--- config.mk ---
export PLATFORM = ihp-sg13g2
export DESIGN_NAME = mips_ex_muldiv_ctrl_flat
export DESIGN_NICKNAME = d
export VERILOG_FILES = /design/src/rtl/mips_ex_muldiv_ctrl_pkg.sv /design/src/rtl/mips_ex_muldiv_ctrl_if.sv /design/src/rtl/mips_ex_muldiv_dp.sv /design/src/rtl/mips_ex_muldiv_ctrl.sv /design/src/flat_wrapper.sv
export SDC_FILE = /design/constraint.sdc
export NUM_CORES = 1
export LEC_CHECK = 0
export BUFFER_PORTS_ARGS = -buffer_cell sg13g2_buf_2
export CORE_MARGIN = 20
export CORE_UTILIZATION = 53
export CTS_CLUSTER_SIZE = 8
export DETAILED_ROUTE_END_ITERATION = 8
export GPL_TIMING_DRIVEN = 0
export PLACE_DENSITY = 0.79
export RECOVER_POWER = 100
export SYNTH_ARGS = -nofsm -noshare
export SYNTH_HDL_FRONTEND = slang
export SYNTH_SLANG_ARGS = --single-unit
--- constraint.sdc ---
create_clock -name clk -period 1.1 [get_ports clk]
set_input_delay 0.22 -clock clk [delete_from_list [all_inputs] [get_ports clk]]
set_output_delay 0.22 -clock clk [all_outputs]
set_load 0.02 [all_outputs]
--- src/rtl/mips_ex_muldiv_ctrl_pkg.sv ---
`default_nettype none
// ============================================================================
// Module   : mips_ex_muldiv_ctrl_pkg
// Brief    : Shared widths, MULT/DIV op codes and sequencer state encodings.
// Revision : 1.0  initial release
// ============================================================================
`ifndef MIPS_DATA_WIDTH
`define MIPS_DATA_WIDTH 32
`endif

package mips_ex_muldiv_ctrl_pkg;

    localparam int c_DW = `MIPS_DATA_WIDTH;
    localparam int c_CW = $clog2(c_DW);

    typedef enum logic [1:0] {
        OP_MULT  = 2'b00,
        OP_MULTU = 2'b01,
        OP_DIV   = 2'b10,
        OP_DIVU  = 2'b11
    } muldiv_op_e;

    typedef enum logic [2:0] {
        ST_IDLE   = 3'd0,
        ST_PREP_A = 3'd1,
        ST_PREP_B = 3'd2,
        ST_ITER   = 3'd3,
        ST_FIX_A  = 3'd4,
        ST_FIX_B  = 3'd5,
        ST_DONE   = 3'd6
    } muldiv_state_e;

    function automatic logic op_is_signed(input logic [1:0] op);
        return ~op[0];
    endfunction

    function automatic logic op_is_div(input logic [1:0] op);
        return op[1];
    endfunction

endpackage

`default_nettype wire

--- src/rtl/mips_ex_muldiv_ctrl_if.sv ---
`default_nettype none
// ============================================================================
// Module   : mips_ex_muldiv_ctrl_if
// Brief    : Request, HI/LO and shared-ALU borrow signals of the muldiv block.
//            div0 exists only when MIPS_MULDIV_DIV0_EN is defined.
// Revision : 1.0  initial release
// ============================================================================
interface mips_ex_muldiv_ctrl_if
    import mips_ex_muldiv_ctrl_pkg::*;
#(
    parameter int DW = c_DW
);
    logic          req_valid;
    logic          req_ready;
    logic [1:0]    req_op;
    logic [DW-1:0] req_rs;
    logic [DW-1:0] req_rt;
    logic          flush;
    logic          hi_wen;
    logic          lo_wen;
    logic [DW-1:0] wdata;
    logic [DW-1:0] hi;
    logic [DW-1:0] lo;
    logic          busy;
    logic          done;
`ifdef MIPS_MULDIV_DIV0_EN
    logic          div0;
`endif
    logic          muldiv_alu_own;
    logic [DW-1:0] muldiv_req_alu_op1;
    logic [DW-1:0] muldiv_req_alu_op2;
    logic          muldiv_req_alu_add;
    logic          muldiv_req_alu_sub;
    logic [DW-1:0] muldiv_alu_res;
    logic          muldiv_alu_cout;

    modport slave (
        input  req_valid, req_op, req_rs, req_rt, flush, hi_wen, lo_wen, wdata,
               muldiv_alu_res, muldiv_alu_cout,
`ifdef MIPS_MULDIV_DIV0_EN
        output div0,
`endif
        output req_ready, hi, lo, busy, done, muldiv_alu_own,
               muldiv_req_alu_op1, muldiv_req_alu_op2,
               muldiv_req_alu_add, muldiv_req_alu_sub
    );

    modport master (
        output req_valid, req_op, req_rs, req_rt, flush, hi_wen, lo_wen, wdata,
               muldiv_alu_res, muldiv_alu_cout,
`ifdef MIPS_MULDIV_DIV0_EN
        input  div0,
`endif
        input  req_ready, hi, lo, busy, done, muldiv_alu_own,
               muldiv_req_alu_op1, muldiv_req_alu_op2,
               muldiv_req_alu_add, muldiv_req_alu_sub
    );

endinterface

`default_nettype wire

--- src/rtl/mips_ex_muldiv_dp.sv ---
`default_nettype none
// ============================================================================
// Module   : mips_ex_muldiv_dp
// Brief    : Operand, accumulator/remainder and lo/quotient registers with the
//            shift-add / restoring-divide step and ALU operand selection.
// Revision : 1.0  initial release
// ============================================================================
module mips_ex_muldiv_dp
    import mips_ex_muldiv_ctrl_pkg::*;
#(
    parameter int DW = c_DW
) (
    input  wire logic          clk,
    input  wire logic          rst_n,
    input  wire logic [2:0]    i_state,
    input  wire logic          i_accept,
    input  wire logic [1:0]    i_op,
    input  wire logic [DW-1:0] i_rs,
    input  wire logic [DW-1:0] i_rt,
    input  wire logic [DW-1:0] i_alu_res,
    input  wire logic          i_alu_cout,
    output logic               o_is_div,
`ifdef MIPS_MULDIV_DIV0_EN
    output logic               o_rt_zero,
`endif
    output logic [DW-1:0]      o_op1,
    output logic [DW-1:0]      o_op2,
    output logic [DW-1:0]      o_hi_val,
    output logic [DW-1:0]      o_lo_val
);

    logic [1:0]    r_op;
    logic [DW-1:0] r_rs;
    logic [DW-1:0] r_rt;
    logic [DW-1:0] r_opa;
    logic [DW-1:0] r_opb;
    logic [DW-1:0] r_acc;
    logic [DW-1:0] r_lo;

    logic          w_is_div;
    logic          w_neg_a;
    logic          w_neg_b;
    logic          w_sdiff;
    logic          w_fixb_en;
    logic          w_take;
    logic [DW-1:0] w_rem_sh;

    assign w_is_div  = op_is_div(r_op);
    assign w_neg_a   = op_is_signed(r_op) & r_rs[DW-1];
    assign w_neg_b   = op_is_signed(r_op) & r_rt[DW-1];
    assign w_sdiff   = w_neg_a ^ w_neg_b;
    assign w_fixb_en = w_is_div ? w_neg_a : w_sdiff;
    assign w_rem_sh  = {r_acc[DW-2:0], r_lo[DW-1]};
    // The bit shifted out of the remainder makes it exceed any divisor.
    assign w_take    = r_acc[DW-1] | i_alu_cout;

    assign o_is_div  = w_is_div;
`ifdef MIPS_MULDIV_DIV0_EN
    assign o_rt_zero = (r_rt == '0);
`endif

    always_comb begin
        o_op1 = '0;
        o_op2 = '0;
        case (i_state)
            ST_PREP_A: o_op2 = r_rs;
            ST_PREP_B: o_op2 = r_rt;
            ST_ITER: begin
                if (w_is_div) begin
                    o_op1 = w_rem_sh;
                    o_op2 = r_opb;
                end else begin
                    o_op1 = r_acc;
                    o_op2 = r_lo[0] ? r_opa : '0;
                end
            end
            ST_FIX_A:  o_op2 = r_lo;
            ST_FIX_B: begin
                // lo already negated in FIX_A; it is zero exactly when it was zero before.
                if (w_is_div) begin
                    o_op2 = r_acc;
                end else begin
                    o_op1 = ~r_acc;
                    o_op2 = {{(DW-1){1'b0}}, (r_lo == '0)};
                end
            end
            default: ;
        endcase
    end

    assign o_hi_val = (i_state == ST_PREP_A) ? r_rs : (w_fixb_en ? i_alu_res : r_acc);
    assign o_lo_val = (i_state == ST_PREP_A) ? '1   : r_lo;

    always_ff @(posedge clk) begin
        if (!rst_n) begin
            r_op  <= '0;
            r_rs  <= '0;
            r_rt  <= '0;
            r_opa <= '0;
            r_opb <= '0;
            r_acc <= '0;
            r_lo  <= '0;
        end else begin
            if (i_accept) begin
                r_op <= i_op;
                r_rs <= i_rs;
                r_rt <= i_rt;
            end
            case (i_state)
                ST_PREP_A: r_opa <= w_neg_a ? i_alu_res : r_rs;
                ST_PREP_B: begin
                    r_opb <= w_neg_b ? i_alu_res : r_rt;
                    r_acc <= '0;
                    r_lo  <= w_is_div ? r_opa : (w_neg_b ? i_alu_res : r_rt);
                end
                ST_ITER: begin
                    if (w_is_div) begin
                        r_acc <= w_take ? i_alu_res : w_rem_sh;
                        r_lo  <= {r_lo[DW-2:0], w_take};
                    end else begin
                        r_acc <= {i_alu_cout, i_alu_res[DW-1:1]};
                        r_lo  <= {i_alu_res[0], r_lo[DW-1:1]};
                    end
                end
                ST_FIX_A: begin
                    if (w_sdiff) begin
                        r_lo <= i_alu_res;
                    end
                end
                default: ;
            endcase
        end
    end

endmodule

`default_nettype wire

--- src/rtl/mips_ex_muldiv_ctrl.sv ---
`default_nettype none
// ============================================================================
// Module   : mips_ex_muldiv_ctrl
// Brief    : Iterative MULT/MULTU/DIV/DIVU sequencer owning HI/LO; borrows the
//            shared EX ALU. Optional MIPS_MULDIV_DIV0_EN: early divide-by-zero.
// Revision : 1.0  initial release
// ============================================================================
module mips_ex_muldiv_ctrl
    import mips_ex_muldiv_ctrl_pkg::*;
#(
    parameter int DW = c_DW,
    parameter int CW = c_CW
) (
    input wire logic             clk,
    input wire logic             rst_n,
    mips_ex_muldiv_ctrl_if.slave bus
);

    muldiv_state_e r_state;
    muldiv_state_e w_state_nxt;
    logic [CW-1:0] r_cnt;
    logic [DW-1:0] r_hi;
    logic [DW-1:0] r_lo;

    logic          w_accept;
    logic          w_is_div;
    logic          w_own;
    logic          w_add;
    logic          w_sub;
    logic          w_commit;
    logic [DW-1:0] w_op1;
    logic [DW-1:0] w_op2;
    logic [DW-1:0] w_hi_val;
    logic [DW-1:0] w_lo_val;
`ifdef MIPS_MULDIV_DIV0_EN
    logic          w_rt_zero;
`endif

    assign w_accept = (r_state == ST_IDLE) & bus.req_valid & ~bus.flush;

    mips_ex_muldiv_dp #(
        .DW (DW)
    ) u_dp (
        .clk        (clk),
        .rst_n      (rst_n),
        .i_state    (r_state),
        .i_accept   (w_accept),
        .i_op       (bus.req_op),
        .i_rs       (bus.req_rs),
        .i_rt       (bus.req_rt),
        .i_alu_res  (bus.muldiv_alu_res),
        .i_alu_cout (bus.muldiv_alu_cout),
        .o_is_div   (w_is_div),
`ifdef MIPS_MULDIV_DIV0_EN
        .o_rt_zero  (w_rt_zero),
`endif
        .o_op1      (w_op1),
        .o_op2      (w_op2),
        .o_hi_val   (w_hi_val),
        .o_lo_val   (w_lo_val)
    );

    always_ff @(posedge clk) begin
        if (!rst_n) begin
            r_state <= ST_IDLE;
        end else begin
            r_state <= w_state_nxt;
        end
    end

    always_ff @(posedge clk) begin
        if (!rst_n) begin
            r_cnt <= '0;
        end else if (r_state == ST_ITER) begin
            r_cnt <= r_cnt + CW'(1);
        end else begin
            r_cnt <= '0;
        end
    end

    always_comb begin
        w_state_nxt = r_state;
        w_add       = 1'b0;
        w_sub       = 1'b0;
        case (r_state)
            ST_IDLE: begin
                if (w_accept) begin
                    w_state_nxt = ST_PREP_A;
                end
            end
            ST_PREP_A: begin
                w_sub = 1'b1;
`ifdef MIPS_MULDIV_DIV0_EN
                w_state_nxt = (w_is_div & w_rt_zero) ? ST_DONE : ST_PREP_B;
`else
                w_state_nxt = ST_PREP_B;
`endif
            end
            ST_PREP_B: begin
                w_sub       = 1'b1;
                w_state_nxt = ST_ITER;
            end
            ST_ITER: begin
                w_add = ~w_is_div;
                w_sub = w_is_div;
                if (r_cnt == CW'(DW - 1)) begin
                    w_state_nxt = ST_FIX_A;
                end
            end
            ST_FIX_A: begin
                w_sub       = 1'b1;
                w_state_nxt = ST_FIX_B;
            end
            ST_FIX_B: begin
                w_add       = ~w_is_div;
                w_sub       = w_is_div;
                w_state_nxt = ST_DONE;
            end
            ST_DONE:  w_state_nxt = ST_IDLE;
            default:  w_state_nxt = ST_IDLE;
        endcase
        if (bus.flush && (r_state != ST_IDLE)) begin
            w_state_nxt = ST_IDLE;
        end
    end

    // Results land in HI/LO on the edge that enters DONE.
    assign w_commit = (w_state_nxt == ST_DONE) & (r_state != ST_DONE);

    always_ff @(posedge clk) begin
        if (!rst_n) begin
            r_hi <= '0;
            r_lo <= '0;
        end else if (w_commit) begin
            r_hi <= w_hi_val;
            r_lo <= w_lo_val;
        end else if (r_state == ST_IDLE) begin
            if (bus.hi_wen) begin
                r_hi <= bus.wdata;
            end
            if (bus.lo_wen) begin
                r_lo <= bus.wdata;
            end
        end
    end

    assign w_own                  = (r_state != ST_IDLE) & (r_state != ST_DONE);
    assign bus.muldiv_alu_own     = w_own;
    assign bus.muldiv_req_alu_op1 = w_own ? w_op1 : '0;
    assign bus.muldiv_req_alu_op2 = w_own ? w_op2 : '0;
    assign bus.muldiv_req_alu_add = w_own & w_add;
    assign bus.muldiv_req_alu_sub = w_own & w_sub;

    assign bus.req_ready = (r_state == ST_IDLE);
    assign bus.busy      = (r_state != ST_IDLE);
    assign bus.done      = (r_state == ST_DONE);
    assign bus.hi        = r_hi;
    assign bus.lo        = r_lo;
`ifdef MIPS_MULDIV_DIV0_EN
    assign bus.div0      = (r_state == ST_DONE) & w_is_div & w_rt_zero;
`endif

endmodule

`default_nettype wire

--- src/flat_wrapper.sv ---
// flat-port wrapper written by rule: the top's interface ports become plain ports
module mips_ex_muldiv_ctrl_flat import mips_ex_muldiv_ctrl_pkg::*;
#(
    parameter int DW = c_DW,
    parameter int CW = c_CW
)
  (clk, rst_n, bus_req_valid, bus_req_op, bus_req_rs, bus_req_rt, bus_flush, bus_hi_wen, bus_lo_wen, bus_wdata, bus_muldiv_alu_res, bus_muldiv_alu_cout, bus_req_ready, bus_hi, bus_lo, bus_busy, bus_done, bus_muldiv_alu_own, bus_muldiv_req_alu_op1, bus_muldiv_req_alu_op2, bus_muldiv_req_alu_add, bus_muldiv_req_alu_sub);
  mips_ex_muldiv_ctrl_if #(.DW(DW)) bus_i ();
  input wire logic clk;
  input wire logic rst_n;
  input wire logic [$bits(bus_i.req_valid)-1:0] bus_req_valid;
  input wire logic [$bits(bus_i.req_op)-1:0] bus_req_op;
  input wire logic [$bits(bus_i.req_rs)-1:0] bus_req_rs;
  input wire logic [$bits(bus_i.req_rt)-1:0] bus_req_rt;
  input wire logic [$bits(bus_i.flush)-1:0] bus_flush;
  input wire logic [$bits(bus_i.hi_wen)-1:0] bus_hi_wen;
  input wire logic [$bits(bus_i.lo_wen)-1:0] bus_lo_wen;
  input wire logic [$bits(bus_i.wdata)-1:0] bus_wdata;
  input wire logic [$bits(bus_i.muldiv_alu_res)-1:0] bus_muldiv_alu_res;
  input wire logic [$bits(bus_i.muldiv_alu_cout)-1:0] bus_muldiv_alu_cout;
  output wire logic [$bits(bus_i.req_ready)-1:0] bus_req_ready;
  output wire logic [$bits(bus_i.hi)-1:0] bus_hi;
  output wire logic [$bits(bus_i.lo)-1:0] bus_lo;
  output wire logic [$bits(bus_i.busy)-1:0] bus_busy;
  output wire logic [$bits(bus_i.done)-1:0] bus_done;
  output wire logic [$bits(bus_i.muldiv_alu_own)-1:0] bus_muldiv_alu_own;
  output wire logic [$bits(bus_i.muldiv_req_alu_op1)-1:0] bus_muldiv_req_alu_op1;
  output wire logic [$bits(bus_i.muldiv_req_alu_op2)-1:0] bus_muldiv_req_alu_op2;
  output wire logic [$bits(bus_i.muldiv_req_alu_add)-1:0] bus_muldiv_req_alu_add;
  output wire logic [$bits(bus_i.muldiv_req_alu_sub)-1:0] bus_muldiv_req_alu_sub;
  assign bus_i.req_valid = bus_req_valid;
  assign bus_i.req_op = bus_req_op;
  assign bus_i.req_rs = bus_req_rs;
  assign bus_i.req_rt = bus_req_rt;
  assign bus_i.flush = bus_flush;
  assign bus_i.hi_wen = bus_hi_wen;
  assign bus_i.lo_wen = bus_lo_wen;
  assign bus_i.wdata = bus_wdata;
  assign bus_i.muldiv_alu_res = bus_muldiv_alu_res;
  assign bus_i.muldiv_alu_cout = bus_muldiv_alu_cout;
  assign bus_req_ready = bus_i.req_ready;
  assign bus_hi = bus_i.hi;
  assign bus_lo = bus_i.lo;
  assign bus_busy = bus_i.busy;
  assign bus_done = bus_i.done;
  assign bus_muldiv_alu_own = bus_i.muldiv_alu_own;
  assign bus_muldiv_req_alu_op1 = bus_i.muldiv_req_alu_op1;
  assign bus_muldiv_req_alu_op2 = bus_i.muldiv_req_alu_op2;
  assign bus_muldiv_req_alu_add = bus_i.muldiv_req_alu_add;
  assign bus_muldiv_req_alu_sub = bus_i.muldiv_req_alu_sub;
  mips_ex_muldiv_ctrl #(.DW(DW), .CW(CW)) u_core (.clk(clk), .rst_n(rst_n), .bus(bus_i));
endmodule
==> results of run 1 <==
[cells in the mapped netlist (2+ instances only)]
| master | count | area (um^2) |
|---|---|---|
| dfrbpq_1 | 266 | 13000 |
| o21ai_1 | 260 | 2360 |
| mux2_1 | 244 | 4430 |
| a21oi_1 | 193 | 1750 |
| nand2_1 | 158 | 1150 |
| buf_1 | 156 | 1130 |
| nor2_1 | 155 | 1120 |
| and2_1 | 113 | 1030 |
| a22oi_1 | 110 | 1190 |
| buf_2 | 92 | 835 |
| nand3_1 | 74 | 671 |
| inv_1 | 58 | 316 |
| nor3_1 | 43 | 390 |
| buf_4 | 35 | 508 |
| a221oi_1 | 31 | 450 |
| nand3b_1 | 21 | 267 |
| nor2b_1 | 17 | 154 |
| buf_8 | 12 | 283 |
| nor4_1 | 8 | 87.1 |
| nor2_2 | 4 | 43.5 |
| buf_16 | 3 | 136 |
| nand4_1 | 3 | 32.7 |
| xnor2_1 | 3 | 43.5 |
| xor2_1 | 3 | 43.5 |
| nor2b_2 | 2 | 25.4 |
| or4_1 | 2 | 29.0 |
[placed cells by master (no fill, tap or decap), types with 105 or more instances in the layout]
master,instances
a21oi_1,154
a22oi_1,110
and2_1,110
buf_1,309
buf_16,135
buf_2,249
buf_8,152
dfrbpq_1,255
mux2_1,244
nand2_1,105
o21ai_1,260
tiehi,266
[cells by family (layout without fill, tap and decap cells)]
logic type,Yosys count,in the layout
muxes,244,244
and+or+nand+nor,607,607
buffers and inverters,357,955
other,1,266
xor gates and xnor gates,6,6
AOI/OAI and AO/OA,594,594
DFF,266,266
[power by group through the flow]
stage	logic [uW]	clock network [uW]	registers, uW
6_report	5730	9230	14200
5_1_grt	5910	9430	14200
4_1_cts	4520	9040	14100
3_5_place_dp	3880	0	14200
3_3_place_gp	3540	0	14100
2_1_floorplan	2420	0	14200
[per-stage QoR]
stage / power [uW] / worst slack (ns) / cell area (um^2) / utilization
after floorplan: 16600 / -0.0579 / 34000 / -
after global placement: 17700 / -0.668 / 36200 / 0.623
after detailed placement: 18000 / -1.41 / 37500 / 0.645
after CTS: 27700 / -0.788 / 43300 / 0.745
after global routing: 29500 / -1.06 / 46500 / 0.801
final: 29100 / -0.965 / 46500 / 0.801
[critical path: cells and delay by family, from the launching register on]
kind,cells,cell delay (ns)
flip-flops,1,0.20
AO/OA/AOI/OAI,2,0.29
buffers and inverters,9,0.82
AND/OR/NAND/NOR,2,0.20
[state kept, by name, summed over array words and instances (netlist names)]
signal,cells
u_core.u_dp.r_rt,32
u_core.bus.hi,32
u_core.r_state,3
u_core.u_dp.r_opa,32
u_core.r_cnt,5
u_core.u_dp.r_rs,32
u_core.u_dp.r_lo,32
u_core.u_dp.r_op,2
u_core.bus.lo,32
u_core.u_dp.r_acc,32
u_core.u_dp.r_opb,32
[area by class of cell]
cell class | count | area (um^2) | share of cell area
plain buffers | 269 | 4210 | 0.0905
clock buffers | 50 | 2070 | 0.0446
inverters | 59 | 339 | 0.00730
multi-input cells | 1451 | 16200 | 0.349
flip-flops and latches | 266 | 13100 | 0.281
tie cells | 266 | 1930 | 0.0415
repair buffers | 577 | 8670 | 0.186
[metal layers]
metal,vias up,part of all wire,routed length [um],track usage
Metal1,8878,-,-,-
Metal2,9955,0.41,51200,0.398
Metal3,2612,0.40,49900,0.262
Metal4,193,0.19,23400,0.0373
Metal5,-,0.011,1400,0.00149
[how the worst max path moves through the flow]
stage	slack [ns]	startpoint	cells after the start	end
after global routing	-1.06	u_core.r_state[2]	13	bus_muldiv_req_alu_op1[30]
after global placement	-0.67	u_core.u_dp.r_lo[27]	7	bus_muldiv_req_alu_op2[0]
after floorplan	-0.06	u_core.r_state[1]	8	u_core.u_dp.r_op[0]
final	-0.96	u_core.r_state[2]	13	bus_muldiv_req_alu_op1[30]
after detailed placement	-1.41	u_core.r_state[0]	14	bus_muldiv_req_alu_op1[1]
after CTS	-0.79	u_core.r_state[2]	13	bus_muldiv_req_alu_op1[17]
[repair_timing]
action | in CTS | in global routing
pin swaps | 97 | 179
gates cloned | 0 | 0
hold endpoints to repair | 0 | 0
resized for setup | 432 | 394
endpoints found under the setup margin | 335 | 336
setup buffers | 84 | 103
==> metrics.cfg, run 1 <==
[pwr]
p_leak_uw = 1.27
clock_power_share = 0.317
p_seq_frac = 0.487
power.switching_fraction = 0.224
power.combinational.fraction = 0.197
power_switching_uw = 6530
ir_worst_vdd_mv = 11.7
cellInternalPower_uw = 22600
p_per_area_mw_per_mm2 = 627

[layout]
final_cells = 2938
areaGrowthSynthToFinish_pct = 47.1
antenna_cells_inserted = 0
layout-drive-gt1-share = 0.271
final_net_count = 3070
fillerInstances = 1937

[clock_tree]
hold_buffers = 0
buffer_cell_driving_the_clock_tree_root = buf_8
tritoncts = built
worstSkewPairLatency_ns = 0.32
worst_setup_hold_path_clk_slew_ns = 0.03
cts_inserted_buffers = 43
clock-sinks = 266
ctsHtreeMaxLevel = 3
cts_max_path_buffers = 3

[routing]
route.vias.total = 21638
detail_route.drc_violations = 0
viasPerCell = 7.36
dr.pass1.iters = 5
route.antenna.remaining_nets = 0
first_iter_violations = 2890
avgRoutedWirePerCell_um = 42.8
route.final.wire_length_mm = 126

[die]
num_io_pins = 271
floorplan.initialDensity = 0.544
dieHeight_um = 284
dieArea_mm2 = 0.0808
well_tap_count = 0
rows = 63
core_region_area_mm2 = 0.0581
floorplan.die.width_um = 284

[yosys]
netlist-cell-type-count = 35
yosys_warnings = 1
synth-simple-area-share = 0.161
mappedNetlistArea_mm2 = 0.0316
synth_compound_area_frac = 0.182
synth_seq_area_share = 0.412
synth_comb_area_leader = compound AO/OA/AOI/OAI gates
postSynthRegisterBits = 266
muxShareOfSynthArea = 0.140
postSynthAreaPerCell_um2 = 15.2
yosys_most_used_dff = dfrbpq_1
share_of_the_synthesized_netlist_area_taken_by_xor_and_xnor_gates = 0.00276
gate_count_post_synth = 2075

[grt]
grt_max_degree = 9
number_of_antenna_violations_at_the_first_check_in_global_routing = 0
via_count_of_the_first_global_routing_pass = 18631
grt_overflow_total = 0
wire_length_of_the_first_global_routing_pass_mm = 153
track_usage = 0.170

[worst_setup_path]
setup_slack_reg_to_reg_ns = -0.79
wp_data_arrival_ns = 1.84
critical-path-top-cell-by-count = buf_8
cpMaxStageDelayCell = o21ai_1
timing.critical_path.fanout_max = 8
endpoint_kind = output pin
worst-r2r-cell-count = 14
critical-path-max-stage-delay_ns = 0.22
crit-reg2reg-launch = u_core.r_state[2]
worst_setup_path_start_kind = flip-flop
cp_data_required_time_ns = 0.88
worst_r2r_endpoint = u_core.u_dp.r_lo[24]
critical_path.cell_chain = buf_8 -> buf_16 -> nand2b_1 -> nor2_2 -> buf_8 -> buf_16 -> buf_1 -> buf_8 -> buf_8 -> buf_16 -> a21oi_1 -> o21ai_1 -> buf_2
crit_type = flip-flop to output pin

[timing]
drv_fanout = 0
finalSetupTns_ns = -167.16
finalSetupViolCount = 336
fin_worst_skew_ns = 0.0156
fin_worst_hold_slack_ns = 0.166
max_slew.worst_pin.slew_ns = 0.365
final_cycle_share = 1.88
hold_viol = 0
time_the_final_worst_path_needs_with_i_o_delays_and_setup_ns = 2.06
rsz0062_at_grt = yes
timing.slew.headroom = 0.854
layout_setup_ws_ns = -0.965
timing.final.max_slew_violations = 0
max_clock_freq_ghz = 0.484

[outcome]
status = finished, violations left
violations = setup timing

[worst_hold_path]
holdCritStartpoint = bus_req_rt[18]
type_of_the_tightest_min_delay_check = primary input to flip-flop
hold_depth = 3
worst_hold_path.endpoint = u_core.u_dp.r_rt[18]

[placement]
weighted_congestion_reported_at_the_end_of_routability_driven_placement = 0.564
dpl.hpwl_mm = 82.7
portBuffers = 237
cell_count_post_placement = 2755

[run]
cap_violations = 0

Note: power is estimated with default switching activity, not from simulation.
==> run 2, diff against run 1 <==
CORE_UTILIZATION = 44   (was 53)
PLACE_DENSITY = 0.67   (was 0.79)
==> run 2 against run 1 <==
  * The run still ends with setup timing unresolved
  * Routed wire length shrank 15%
  * Count of clock-buffer cells in the layout is the same
  * First-iteration DRC count shrank 39%
  * Sequential power is essentially flat
  * Worst hold slack lost 0.012 ns
  * Flip-flop and latch count is the same
  * Final cell count shrank 2.2%
  * Die area grew 17%
  * Critical endpoint is now bus_muldiv_req_alu_op1[1]
  * Highest routed layer unchanged
==> metrics.cfg, run 2 (synthesis gave the netlist of run 1 again) <==
[grt]
grt_overflow_total = 0
number_of_antenna_violations_at_the_first_check_in_global_routing = 0
via_count_of_the_first_global_routing_pass = 17749
track_usage = 0.143
grt_max_degree = 9
wire_length_of_the_first_global_routing_pass_mm = 149

[pwr]
p_seq_frac = 0.505
ir_worst_vdd_mv = 21.4
power.switching_fraction = 0.213
p_per_area_mw_per_mm2 = 643
power.combinational.fraction = 0.168
p_leak_uw = 2.08
power_switching_uw = 5950
clock_power_share = 0.327
cellInternalPower_uw = 22000

[layout]
antenna_cells_inserted = 0
final_net_count = 3004
postLayoutCellArea_mm2 = 0.0435
mostFrequentLayoutCell = buf_1
layout.cells.most_common_list = buf_1 (300), buf_2 (268), tiehi (266)
layout-drive-gt1-share = 0.221
areaGrowthSynthToFinish_pct = 37.8

[die]
well_tap_count = 0
floorplan.die.width_um = 308
core_region_area_mm2 = 0.0709
num_io_pins = 271
dieArea_mm2 = 0.0949
rows = 70
dieHeight_um = 308
floorplan.initialDensity = 0.446

[timing]
layout_setup_ws_ns = -0.892
max_clock_freq_ghz = 0.502
final_cycle_share = 1.81
finalSetupViolCount = 334
fin_worst_hold_slack_ns = 0.154
timing.slew.headroom = 0.870
drv_fanout = 0
hold_viol = 0
fin_worst_skew_ns = 0.0164
max_slew.worst_pin.slew_ns = 0.325
time_the_final_worst_path_needs_with_i_o_delays_and_setup_ns = 1.99
timing.final.max_slew_violations = 0
rsz0062_at_grt = yes

[worst_setup_path]
cp_data_required_time_ns = 0.88
endpoint_kind = output pin
wp_data_arrival_ns = 1.77
crit_type = flip-flop to output pin
worst_setup_path_start_kind = flip-flop
timing.critical_path.fanout_max = 6

[routing]
route.final.wire_length_mm = 107
first_iter_violations = 1761
avgRoutedWirePerCell_um = 37.3
route.vias.total = 18663
route.antenna.remaining_nets = 0
viasPerCell = 6.50
detail_route.drc_violations = 0
dr.pass1.iters = 6

[clock_tree]
hold_buffers = 0
worstSkewPairLatency_ns = 0.33
cts_max_path_buffers = 3
buffer_cell_driving_the_clock_tree_root = buf_8
clock-sinks = 266
worst_setup_hold_path_clk_slew_ns = 0.03
cts_inserted_buffers = 43
ctsHtreeMaxLevel = 3
tritoncts = built

[outcome]
violations = setup timing
status = finished, violations left

[run]
cap_violations = 0

[placement]
dpl.hpwl_mm = 86.0
portBuffers = 237
weighted_congestion_reported_at_the_end_of_routability_driven_placement = 0.528
placement.cell_area_mm2 = 0.0375

[worst_hold_path]
type_of_the_tightest_min_delay_check = primary input to flip-flop

[run 2: worst paths after layout]
kind	startpoint	to	slack, ns	cells after the start
max	u_core.r_state[2]	bus_muldiv_req_alu_op1[1]	-0.89	13
min reg2reg	u_core.bus.lo[15]	u_core.bus.lo[15]	0.30	2
min	bus_req_rt[13]	u_core.u_dp.r_rt[13]	0.15	3
max reg2reg	u_core.r_state[2]	u_core.bus.lo[20]	-0.59	16
[run 2: power by group through the flow]
stage	logic, uW	clock network [uW]	registers [uW]
4_1_cts	4440	9140	14100
6_report	4710	9150	14100
2_1_floorplan	2420	0	14200
3_5_place_dp	3920	0	14200
3_3_place_gp	3610	0	14200
5_1_grt	4990	9490	14200
[run 2: worst max-delay path, stage by stage, from the launching register on]
cell      delay (ns)
dfrbpq_2        0.19
buf_8           0.08
buf_16          0.07
nand2b_1        0.13
nor2_2          0.12
buf_8           0.10
buf_16          0.08
buf_16          0.07
buf_16          0.07
buf_16          0.07
buf_16          0.07
nand3_1         0.07
o21ai_1         0.14
buf_2           0.17
[run 2: repair_timing]
| action | 4_1_cts | 5_1_grt |
|---|---|---|
| hold endpoints to repair | 0 | 0 |
| setup buffers | 64 | 25 |
| endpoints found under the setup margin | 335 | 336 |
| pin swaps | 92 | 52 |
| gates resized for setup | 378 | 128 |
[run 2: per-layer routing]
| layer | vias to the layer above | wire length [um] | global-route usage |
|---|---|---|---|
| Metal5 | - | 651 | 0.00214 |
| Metal4 | 55 | 11900 | 0.0182 |
| Metal3 | 1375 | 48100 | 0.232 |
| Metal2 | 8512 | 46400 | 0.332 |
| Metal1 | 8721 | - | - |
[run 2: cell type report]
cell class                      instances  area [um^2]
Sequential cell                       266        13000
Inverter                               59          327
Tie cell                              266         1930
Fill cell                            3626        27300
Timing Repair Buffer                  495         6550
Buffer                                285         3900
Clock buffer                           50         2070
Multi-Input combinational cell       1451        15700
[run 2: stage by stage]
step	power, uW	setup TNS [ns]	instances	setup slack [ns]	util
final	28000	-162.36	2872	-0.892	0.614
after global routing	28600	-187.55	2872	-0.993	0.614
after CTS	27700	-169.84	2858	-0.830	0.603
after detailed placement	18100	-242.03	2755	-1.43	0.529
after global placement	17800	-66.77	2577	-0.729	0.510
after floorplan	16600	-3.39	2340	-0.0579	-
==> run 3, diff against run 2 <==
==> constraint.sdc (replaced) <==
create_clock -name clk -period 1.1 [get_ports clk]
set_input_delay 0.11 -clock clk [delete_from_list [all_inputs] [get_ports clk]]
set_output_delay 0.11 -clock clk [all_outputs]
set_load 0.02 [all_outputs]
==> run 3 against run 2 <==
  * The flow still finishes with violations (setup timing)
  * Sequential share of layout area down 1.5 points
  * Final cell count up 1.7%
  * Critical endpoint is now bus_muldiv_req_alu_op2[19]
  * Worst setup slack better by 0.17 ns
  * Worst hold slack worse by 0.11 ns
==> metrics.cfg, run 3 (synthesis gave the netlist of run 1 again) <==
[grt]
grt_max_degree = 9
via_count_of_the_first_global_routing_pass = 18131
grt_overflow_total = 0
track_usage = 0.144
wire_length_of_the_first_global_routing_pass_mm = 151
number_of_antenna_violations_at_the_first_check_in_global_routing = 0

[die]
num_io_pins = 271
dieArea_mm2 = 0.0949
well_tap_count = 0
dieHeight_um = 308
core_region_area_mm2 = 0.0709
floorplan.initialDensity = 0.446
rows = 70
floorplan.die.width_um = 308

[worst_setup_path]
cp_data_required_time_ns = 0.99
crit_type = flip-flop to output pin
wp_data_arrival_ns = 1.71
endpoint_kind = output pin
timing.critical_path.fanout_max = 8
worst_setup_path_start_kind = flip-flop

[clock_tree]
buffer_cell_driving_the_clock_tree_root = buf_8
hold_buffers = 0
worst_setup_hold_path_clk_slew_ns = 0.03
worstSkewPairLatency_ns = 0.32
tritoncts = built
ctsHtreeMaxLevel = 3
cts_max_path_buffers = 3
clock-sinks = 266
cts_inserted_buffers = 43

[layout]
layout.cells.most_common_list = buf_1 (293), tiehi (266), o21ai_1 (260)
mostFrequentLayoutCell = buf_1
areaGrowthSynthToFinish_pct = 44.9
antenna_cells_inserted = 0
layout-drive-gt1-share = 0.249
final_net_count = 3054
postLayoutCellArea_mm2 = 0.0458

[timing]
timing.slew.headroom = 0.855
max_slew.worst_pin.slew_ns = 0.363
final_cycle_share = 1.65
time_the_final_worst_path_needs_with_i_o_delays_and_setup_ns = 1.82
fin_worst_skew_ns = 0.0141
drv_fanout = 0
fin_worst_hold_slack_ns = 0.0483
layout_setup_ws_ns = -0.717
timing.final.max_slew_violations = 0
hold_viol = 0
rsz0062_at_grt = yes
finalSetupViolCount = 335
max_clock_freq_ghz = 0.550

[routing]
first_iter_violations = 1887
detail_route.drc_violations = 0
viasPerCell = 6.59
dr.pass1.iters = 7
route.final.wire_length_mm = 112
avgRoutedWirePerCell_um = 38.4
route.antenna.remaining_nets = 0
route.vias.total = 19249

[worst_hold_path]
type_of_the_tightest_min_delay_check = primary input to flip-flop

[outcome]
status = finished, violations left
violations = setup timing

[placement]
dpl.hpwl_mm = 85.6
placement.cell_area_mm2 = 0.0370
weighted_congestion_reported_at_the_end_of_routability_driven_placement = 0.525
portBuffers = 237

[run]
cap_violations = 0

[pwr]
p_leak_uw = 2.04
ir_worst_vdd_mv = 13.8
p_per_area_mw_per_mm2 = 627
total_design_power_uw = 28700

run 3: worst max-delay path, stage by stage (launching register included):
cell and delay, ns:
dfrbpq_2 0.20, buf_8 0.08, buf_16 0.07, buf_4 0.08
buf_16 0.07, nand2b_2 0.05, nor2_2 0.06, buf_8 0.08
buf_16 0.08, buf_16 0.07, buf_16 0.07, a22oi_1 0.08
nand3_1 0.22, buf_2 0.16
run 3: layer usage:
| metal | vias to the layer above | GRT usage | part of all wire | routed length, um |
|---|---|---|---|---|
| Metal4 | 80 | 0.0219 | 0.12 | 13600 |
| Metal1 | 8829 | - | - | - |
| Metal2 | 8778 | 0.330 | 0.43 | 48600 |
| Metal5 | - | 0.00232 | 0.0074 | 832 |
| Metal3 | 1562 | 0.232 | 0.44 | 49000 |
run 3: worst paths after layout:
check                                        from                    endpoint  slack, ns  cells past startpoint
worst max register to register  u_core.r_state[2]         u_core.u_dp.r_lo[3]      -0.66                     14
worst min register to register  u_core.bus.lo[25]           u_core.bus.lo[25]       0.30                      2
worst min-delay path               bus_req_rt[24]        u_core.u_dp.r_rt[24]       0.05                      3
worst max-delay path            u_core.r_state[2]  bus_muldiv_req_alu_op2[19]      -0.72                     13
run 3: layout make-up:
type                    count  area, um^2
plain buffers             274        4190
clock buffers              50        2070
fillers                  3322       25100
inverters                  59         323
multi-input cells        1451       15900
flip-flops and latches    266       13000
tie cells                 266        1930
repair buffers            556        8350
run 3: what timing repair did:
action | in CTS | in global routing
resized for setup | 562 | 238
setup buffers | 85 | 63
endpoints found under the setup margin | 334 | 334
pin swaps | 108 | 128
run 3: stage by stage:
step	TNS, ns	utilization	instances	setup WS (ns)
6_report	-134.26	0.646	2922	-0.717
3_3_place_gp	-59.34	0.504	2577	-0.648
4_1_cts	-117.45	0.614	2871	-0.697
2_1_floorplan	-1.91	-	2340	-0.0579
5_1_grt	-154.35	0.646	2922	-0.820
3_5_place_dp	-223.33	0.522	2755	-1.16
run 3: report_power, final:
part	switching [uW]	total, uW	internal, uW
registers	315	14200	13800
clock network	3190	9180	5990
logic	2670	5380	2710
